<file path="src/rtl/pipe_hazard_ctrl.sv">
// -----------------------------------------------------------------------------
// pipe_hazard_ctrl
//   Hazard and stall controller for a 5-stage in-order pipeline.
//   - Freezes the whole pipeline while a data-memory access is outstanding.
//     A watchdog moves the controller to HALT, with a sticky err, if the
//     acknowledge never arrives.
//   - Inserts a one-cycle bubble for load-use hazards. Without forwarding,
//     it also stalls for any read-after-write dependency still in flight.
//   - Flushes IF/ID, ID/EX and EX/MEM when a branch resolves taken in MEM.
//   - Selects the ALU operand forwarding sources (only with FWD_EN).
//
// Configuration macro: FWD_EN
//   defined   : forwarding enabled; only load-use hazards stall.
//   undefined : fwd_a/fwd_b stay 00; every in-flight RAW dependency stalls.
//
// Ports
//   CLK, RST                     clock (rising edge), synchronous active-high reset
//   id_rs, id_rt, id_uses_rt     source fields of the instruction in ID
//   ex_rs, ex_rt, ex_rd          EX-stage register fields
//   ex_rw, ex_mread              EX register write / load
//   mem_rd, mem_rw, wb_rd, wb_rw destination register and write enable in MEM / WB
//   br_taken                     taken branch resolved in MEM
//   dmem_req, dmem_ack           data-memory access in MEM / completes this cycle
//   pc_en .. memwb_en            stage-register enables
//   ifid_flush .. exmem_flush    load a NOP into the register at the next edge
//   fwd_a, fwd_b                 operand source: 00 regfile, 10 EX/MEM, 01 MEM/WB
//   stall_cnt                    saturating count of bubble/freeze cycles
//   err                          sticky DMem timeout flag
// -----------------------------------------------------------------------------
module pipe_hazard_ctrl #(
  parameter int TMO = 15
) (
  input  logic        CLK,
  input  logic        RST,
  input  logic [4:0]  id_rs,
  input  logic [4:0]  id_rt,
  input  logic        id_uses_rt,
  input  logic [4:0]  ex_rs,
  input  logic [4:0]  ex_rt,
  input  logic [4:0]  ex_rd,
  input  logic        ex_rw,
  input  logic        ex_mread,
  input  logic [4:0]  mem_rd,
  input  logic [4:0]  wb_rd,
  input  logic        mem_rw,
  input  logic        wb_rw,
  input  logic        br_taken,
  input  logic        dmem_req,
  input  logic        dmem_ack,
  output logic        pc_en,
  output logic        ifid_en,
  output logic        idex_en,
  output logic        exmem_en,
  output logic        memwb_en,
  output logic        ifid_flush,
  output logic        idex_flush,
  output logic        exmem_flush,
  output logic [1:0]  fwd_a,
  output logic [1:0]  fwd_b,
  output logic [15:0] stall_cnt,
  output logic        err
);

  typedef enum logic [1:0] {
    RUN   = 2'd0,
    MWAIT = 2'd1,
    HALT  = 2'd2
  } state_t;

  // The last MWAIT cycle: the counter starts at 0, so TMO-1 marks TMO cycles.
  localparam logic [3:0] WAIT_LAST = 4'(TMO - 1);

  state_t      stateReg;
  logic [3:0]  waitCntReg;
  logic [15:0] stallCntReg;
  logic        errReg;

  logic        freeze;
  logic        hazard;
  logic        bubble;

  // ---------------------------------------------------------------------------
  // Producer stages that may write a register the ID instruction reads.
  // Index 0 = EX, 1 = MEM, 2 = WB. Register 0 is never a dependency.
  // ---------------------------------------------------------------------------
  logic [2:0][4:0] prodRd;
  logic [2:0]      prodRw;
  logic [2:0]      prodMatch;

  assign prodRd = {wb_rd, mem_rd, ex_rd};
  assign prodRw = {wb_rw, mem_rw, ex_rw};

  genvar gi;
  generate
    for (gi = 0; gi < 3; gi++) begin : g_prod
      assign prodMatch[gi] = (prodRd[gi] != 5'd0) &&
                             ((prodRd[gi] == id_rs) ||
                              (id_uses_rt && (prodRd[gi] == id_rt)));
    end
  endgenerate

`ifdef FWD_EN
  // Forwarding covers every ALU result; only a load's data arrives too late.
  assign hazard = ex_mread && prodMatch[0];
`else
  // The register file is not write-through, so even a WB-stage writer
  // must drain before ID can read the register.
  assign hazard = (ex_mread && prodMatch[0]) || (|(prodRw & prodMatch));
`endif

  // ---------------------------------------------------------------------------
  // Forwarding select, operand 0 = A (ex_rs), operand 1 = B (ex_rt).
  // EX/MEM holds the younger result, so it takes precedence over MEM/WB.
  // ---------------------------------------------------------------------------
  logic [1:0][1:0] fwdSel;

`ifdef FWD_EN
  logic [1:0][4:0] opSrc;
  logic [1:0]      memHit;
  logic [1:0]      wbHit;

  assign opSrc = {ex_rt, ex_rs};

  generate
    for (gi = 0; gi < 2; gi++) begin : g_fwd
      assign memHit[gi] = mem_rw && (mem_rd != 5'd0) && (mem_rd == opSrc[gi]);
      assign wbHit[gi]  = wb_rw  && (wb_rd  != 5'd0) && (wb_rd  == opSrc[gi]);
      assign fwdSel[gi] = RST        ? 2'b00 :
                          memHit[gi] ? 2'b10 :
                          wbHit[gi]  ? 2'b01 : 2'b00;
    end
  endgenerate
`else
  // The EX source fields only matter when forwarding is built in.
  logic unusedFwdSrc;
  assign unusedFwdSrc = ^{ex_rs, ex_rt};

  generate
    for (gi = 0; gi < 2; gi++) begin : g_fwd
      assign fwdSel[gi] = 2'b00;
    end
  endgenerate
`endif

  assign fwd_a = fwdSel[0];
  assign fwd_b = fwdSel[1];

  // A pending access freezes the pipe in the very cycle it is requested.
  // The cycle the ack arrives is not frozen: the pipe advances, and a branch
  // or stall held through the freeze takes effect then.
  assign freeze = !dmem_ack &&
                  ((stateReg == MWAIT) || ((stateReg == RUN) && dmem_req));

  // ---------------------------------------------------------------------------
  // Stage control, in priority order: reset, halt, freeze, branch, stall.
  // A taken branch squashes the dependent ID instruction, so no stall occurs.
  // ---------------------------------------------------------------------------
  always_comb begin
    pc_en       = 1'b1;
    ifid_en     = 1'b1;
    idex_en     = 1'b1;
    exmem_en    = 1'b1;
    memwb_en    = 1'b1;
    ifid_flush  = 1'b0;
    idex_flush  = 1'b0;
    exmem_flush = 1'b0;
    bubble      = 1'b0;
    if (RST) begin
      ifid_flush  = 1'b1;
      idex_flush  = 1'b1;
      exmem_flush = 1'b1;
    end else if ((stateReg == HALT) || freeze) begin
      pc_en    = 1'b0;
      ifid_en  = 1'b0;
      idex_en  = 1'b0;
      exmem_en = 1'b0;
      memwb_en = 1'b0;
      bubble   = (stateReg != HALT);
    end else if (br_taken) begin
      ifid_flush  = 1'b1;
      idex_flush  = 1'b1;
      exmem_flush = 1'b1;
    end else if (hazard) begin
      pc_en      = 1'b0;
      ifid_en    = 1'b0;
      idex_flush = 1'b1;
      bubble     = 1'b1;
    end
  end

  // ---------------------------------------------------------------------------
  // Memory-wait FSM, watchdog, bubble counter and sticky error.
  // ---------------------------------------------------------------------------
  always_ff @(posedge CLK) begin
    if (RST) begin
      stateReg    <= RUN;
      waitCntReg  <= 4'd0;
      stallCntReg <= 16'd0;
      errReg      <= 1'b0;
    end else begin
      if (bubble && (stallCntReg != 16'hFFFF)) begin
        stallCntReg <= stallCntReg + 16'd1;
      end
      case (stateReg)
        RUN: begin
          if (dmem_req && !dmem_ack) begin
            stateReg   <= MWAIT;
            waitCntReg <= 4'd0;
          end
        end
        MWAIT: begin
          if (dmem_ack) begin
            stateReg <= RUN;
          end else if (waitCntReg == WAIT_LAST) begin
            stateReg <= HALT;
            errReg   <= 1'b1;
          end else begin
            waitCntReg <= waitCntReg + 4'd1;
          end
        end
        HALT: begin
          errReg <= 1'b1;
        end
        default: begin
          stateReg <= RUN;
        end
      endcase
    end
  end

  assign stall_cnt = stallCntReg;
  assign err       = errReg;

endmodule

</file>
<file path="config.mk">
export PLATFORM = ihp-sg13g2
export DESIGN_NAME = pipe_hazard_ctrl
export DESIGN_NICKNAME = d
export VERILOG_FILES = /design/src/rtl/pipe_hazard_ctrl.sv
export SDC_FILE = /design/constraint.sdc
export NUM_CORES = 1
export LEC_CHECK = 0
export ABC_AREA = 0
export BUFFER_PORTS_ARGS = -buffer_cell sg13g2_buf_1
export CORE_ASPECT_RATIO = 1.1
export CORE_MARGIN = 30
export CORE_UTILIZATION = 35
export DETAILED_ROUTE_END_ITERATION = 10
export PLACE_DENSITY = 0.6
export RECOVER_POWER = 100
export SETUP_SLACK_MARGIN = 0.05
export SYNTH_ARGS = -nofsm -noshare
export SYNTH_HDL_FRONTEND = slang
export SYNTH_SLANG_ARGS = --single-unit
</file>
<file path="constraint.sdc">
create_clock -name CLK -period 2.14 [get_ports CLK]
set_clock_uncertainty 0.2 [all_clocks]
set_input_delay 0.214 -clock CLK [delete_from_list [all_inputs] [get_ports CLK]]
set_output_delay 0.214 -clock CLK [all_outputs]
set_load 0.01 [all_outputs]
</file>
# Word-level counts from Yosys, hierarchy flattened

Cells that the tools add are included.
Widths: inputs -> output; s select.

Bits in registers: 23
Input bits: 45

Add/subtract/negate cells: 2
Equality and inequality tests: 16
Mux-type cells: 27
Bitwise operators: 2
Reduce and logical (&&, ||, !) cells: 28

Operator list:

| operator              | number |
|---|---|
| $eq 5x5->1            | 6 |
| $mux 1                | 18 |
| $add 16x1->16 const B | 1 |
| $ne 16x16->1 const B  | 1 |
| $reduce_bool 5->1     | 3 |
| $mux 4                | 3 |
| $logic_and 1x1->1     | 11 |
| $pmux 4 s2            | 1 |
| $logic_or 1x1->1      | 6 |
| $mux 2                | 3 |
| $ne 2x2->1 const B    | 3 |
| $pmux 2 s3            | 1 |
| $reduce_and 3->1      | 2 |
| $add 4x1->4 const B   | 1 |
| $eq 4x4->1 const B    | 1 |
| $ne 2x1->1 const B    | 2 |
| $reduce_and 4->1      | 1 |
| $reduce_bool 2->1     | 2 |
| $and 3x3->3           | 1 |
| $ne 3x2->1 const B    | 1 |
| $reduce_or 3->1       | 1 |
| $eq 2x1->1 const B    | 1 |
| $eq 2x2->1 const B    | 1 |
| $logic_not 2->1       | 1 |
| other kinds (3)       | 3 |

# Depth between registers and ports, before layout

Depth after elaboration: 12
Mapped depth: 8

# Worst setup path before layout

Ideal clock, no wire load.

Kind: reg2reg
Start: reg stallCntReg[1] (netlist: stall_cnt[1])
End: reg stallCntReg[12] (netlist: stall_cnt[12])
Setup time: 126 ps
Arrival time: 1285 ps
Required time: 1814 ps
Slack: 529 ps
Stages on the path, launching flop included: 8
Buffers on the path: 0
Cells stage by stage: dfrbpq_1 > nand4_1 > nor4_2 > nand4_1 > and3_1 > nand3_1 > or3_1 > a21oi_1

Word-level cells in the longest chain between the ends: 2
Elaborated cells on any way between the ends: 3

RTL lines:

| item                                                  | RTL line | source |
|---|---|---|
| start, declared                                       | 75       | `logic [15:0] stallCntReg;` |
| start signal, assigned                                | 202      | `stallCntReg <= stallCntReg + 16'd1;` |
| branches (longest 2 deep; another with $add 16x1->16) | n/a      |  |

Parallel ways; which one is timed is not known.
A chain may end at the register's enable or synchronous reset.

# Worst setup path in the final report

Start: reg stallCntReg[5] (netlist: stall_cnt[5])
End: reg stallCntReg[5] (netlist: stall_cnt[5])

The elaborated chain is that of the path after synthesis.

==> out/qor.txt <==
status -> finished clean
Pre-Repair DR Iteration Count -> 4
hpwl dp -> 6.48 mm
Clock transition at path regs -> 0.04 ns
Initial Util -> 35.5%
Pwr Density -> 235 nW/µm²
gr ovfl total -> 0
placed cell count -> 296
Die ar. -> 23800 µm²
fill count -> 565
CORE AREA -> 8770 µm²
crit path max fanout -> 8
max_cap viols -> 0
Final Hold Fails -> 0
routability congestion estimate -> 0.522
XOR/XNOR Fraction of Synth Area -> 15.4%
antenna violations before repair -> 0
fmax -> 0.543 GHz
count of pins over their slew limit -> 0
detail-routed via count per cell -> 5.35
combinational family with the most area after synthesis -> simple AND/OR/NAND/NOR gates
worst-skew pair later-pin latency -> 0.19 ns
WL per Instance -> 24.7 µm
maximum VDD drop -> 1400 µV
Crit. Startpoint -> stall_cnt[5]
via count -> 1617
fin crit share -> 86.1%
Simple-Gate Fraction of Synth Area -> 30.1%
Setup Total Neg Slack -> 0 ns
Ports -> 74
non-filler cells, final -> 302
Worst EP required -> 2.02 ns
post-synthesis mux area share -> 4.07%
critical path endpoint -> stall_cnt[5]
fin util -> 43.0%
H-tree depth -> 2
synth unique cells -> 29
clock sink count -> 23
most common cell after layout, fill and taps aside -> buf_1
Yosys warnings -> 1
Multi-input gate area -> 1810 µm²
crit path DAT -> 1.72 ns
# Post-CTS Setup Buffers -> 0
Tapcells -> 0
chip width -> 150 µm
Setup WS post-layout -> 0.298 ns
count of input and output buffers -> 59
critical path class -> reg2reg
reg-to-reg critical path endpoint -> stall_cnt[5]
residual DRC count -> 0
Core Rows -> 26
CTS Hold Bufs -> 0
Syn Inst Count -> 215
Synth Cell Area -> 3120 µm²
clock root cell -> buf_4
worst slew pin tran -> 0.347 ns
routed length on Metal3 -> 3.29 mm
Worst setup EP type -> register
vias in the first global route -> 1638
Sequential Area -> 1130 µm²
R2R Setup Slk -> 0.30 ns
most frequent cells in the layout -> buf_1 (69), dfrbpq_1 (23), tiehi (23)
Setup violations, final -> 0
Max Buffers Root-to-Sink -> 2
die height -> 159 µm
worst slack at placement -> 0.270 ns
Iter 0 DRT Violations -> 73
Metal4 Routed Length -> 73 µm
largest net degree at the start of global routing -> 9
RSZ-0062 raised after global routing -> false
cts repair resizes -> 0
register area share after synthesis -> 36.1%
Compound-Gate Fraction of Synth Area -> 9.02%
diode count -> 0
Reg-to-Reg Start -> stall_cnt[5]
share of cells above drive strength 1 -> 2.65%
Leak Pwr -> 321 nW
wire length on Metal2 -> 4.10 mm
Seq cells post-synth -> 23
# nets final -> 348
Rel. slew slack -> 86.2%
Layout area overhead -> 21.1%
antenna-violating nets left -> 0
max-fanout violation count -> 0
fin crit period -> 1.84 ns
final WL -> 7.46 mm
Hold WC Path Type -> reg2reg
Avg Inst Size Synth -> 14.5 µm²
cells on worst reg2reg path -> 6
Critical Path Start Type -> register
Inserted Clock Buffers -> 5
GRT Util Overall -> 4.23%
TritonCTS clock tree -> built
first-pass GRT wire length -> 11.2 mm
[final cells by class]
cell class	count	area share [%]
Multi-Input combinational cell	167	48.1
Sequential cell	23	29.9
Timing Repair Buffer	70	13.5
Tie cell	27	5.19
Clock buffer	5	1.92
Inverter	9	1.30
Clock inverter	1	0.144
[worst max-delay path: stages, from the launching register on]
cell and delay (ns):
dfrbpq_1 0.23, nand4_1 0.19, nor4_1 0.32, nand4_1 0.37
nand2_2 0.19, nor4_1 0.09, mux2_1 0.15
[cell families (layout without fill, tap and decap cells)]
kind of cell	after synthesis	in the layout
muxes	7	7
DFF	23	23
other	2	27
xor gates and xnor gates	33	33
and+or+nand+nor	97	97
buffers and inverters	23	85
AOI/OAI and AO/OA	30	30
[layer usage]
metal | vias to the layer above | GRT usage [%] | part of all wire, %
Metal1 | 907 | - | -
Metal5 | - | 0 | 0
Metal2 | 701 | 10.7 | 55
Metal4 | 0 | 0.0932 | 0.98
Metal3 | 9 | 6.55 | 44
[state kept, by name, summed over array words and instances, names as in the netlist]
signal,flops
err,1
stall_cnt,16
stateReg,2
waitCntReg,4
[power by group]
part,total (mW),internal [mW],switching [mW]
Clock,0.182,0.0876,0.0943
Sequential,0.586,0.583,0.00303
Combinational,0.117,0.0475,0.0695
[worst min path at each step]
stage                     from  cells past startpoint  slack [ns]  end
after floorplan            err                      2         0.1  err
after global placement     err                      2        0.08  err
after detailed placement   err                      2        0.09  err
after CTS                  err                      2        0.10  err
after global routing       err                      2        0.11  err
final                      err                      2        0.09  err
[metrics by stage]
| step | instance area (µm²) | power [mW] | hold WS [ns] |
|---|---|---|---|
| floorplan | 3300 | 0.664 | 0.0951 |
| global placement | 3720 | 0.713 | 0.0840 |
| detailed placement | 3720 | 0.715 | 0.0870 |
| CTS | 3800 | 0.899 | 0.101 |
| global route | 3770 | 0.920 | 0.112 |
| finish | 3770 | 0.886 | 0.0932 |
[synthesized netlist by cell type]
master,instances,share of area (%)
o21ai_1,11,3.2
and3_1,2,0.81
or2_1,1,0.29
nand2b_1,5,1.5
nor3_1,11,3.2
inv_1,9,1.6
xor2_1,21,9.8
a21oi_1,17,4.9
nand3b_1,1,0.41
nor2b_1,8,2.3
nand4_1,6,2.1
nand2_1,8,1.9
nand3_1,12,3.5
buf_1,14,3.3
and4_1,1,0.47
and2_1,4,1.2
a221oi_1,1,0.47
tiehi,1,0.23
nor4_1,8,2.8
nor4_2,2,1.4
xnor2_1,12,5.6
a21o_1,1,0.41
nand2_2,1,0.35
mux2_1,7,4.1
or3_1,7,2.9
dfrbpq_1,23,36
nor2_1,18,4.2
or4_1,2,0.93
tielo,1,0.23
Power figures use the tool's default switching activity.
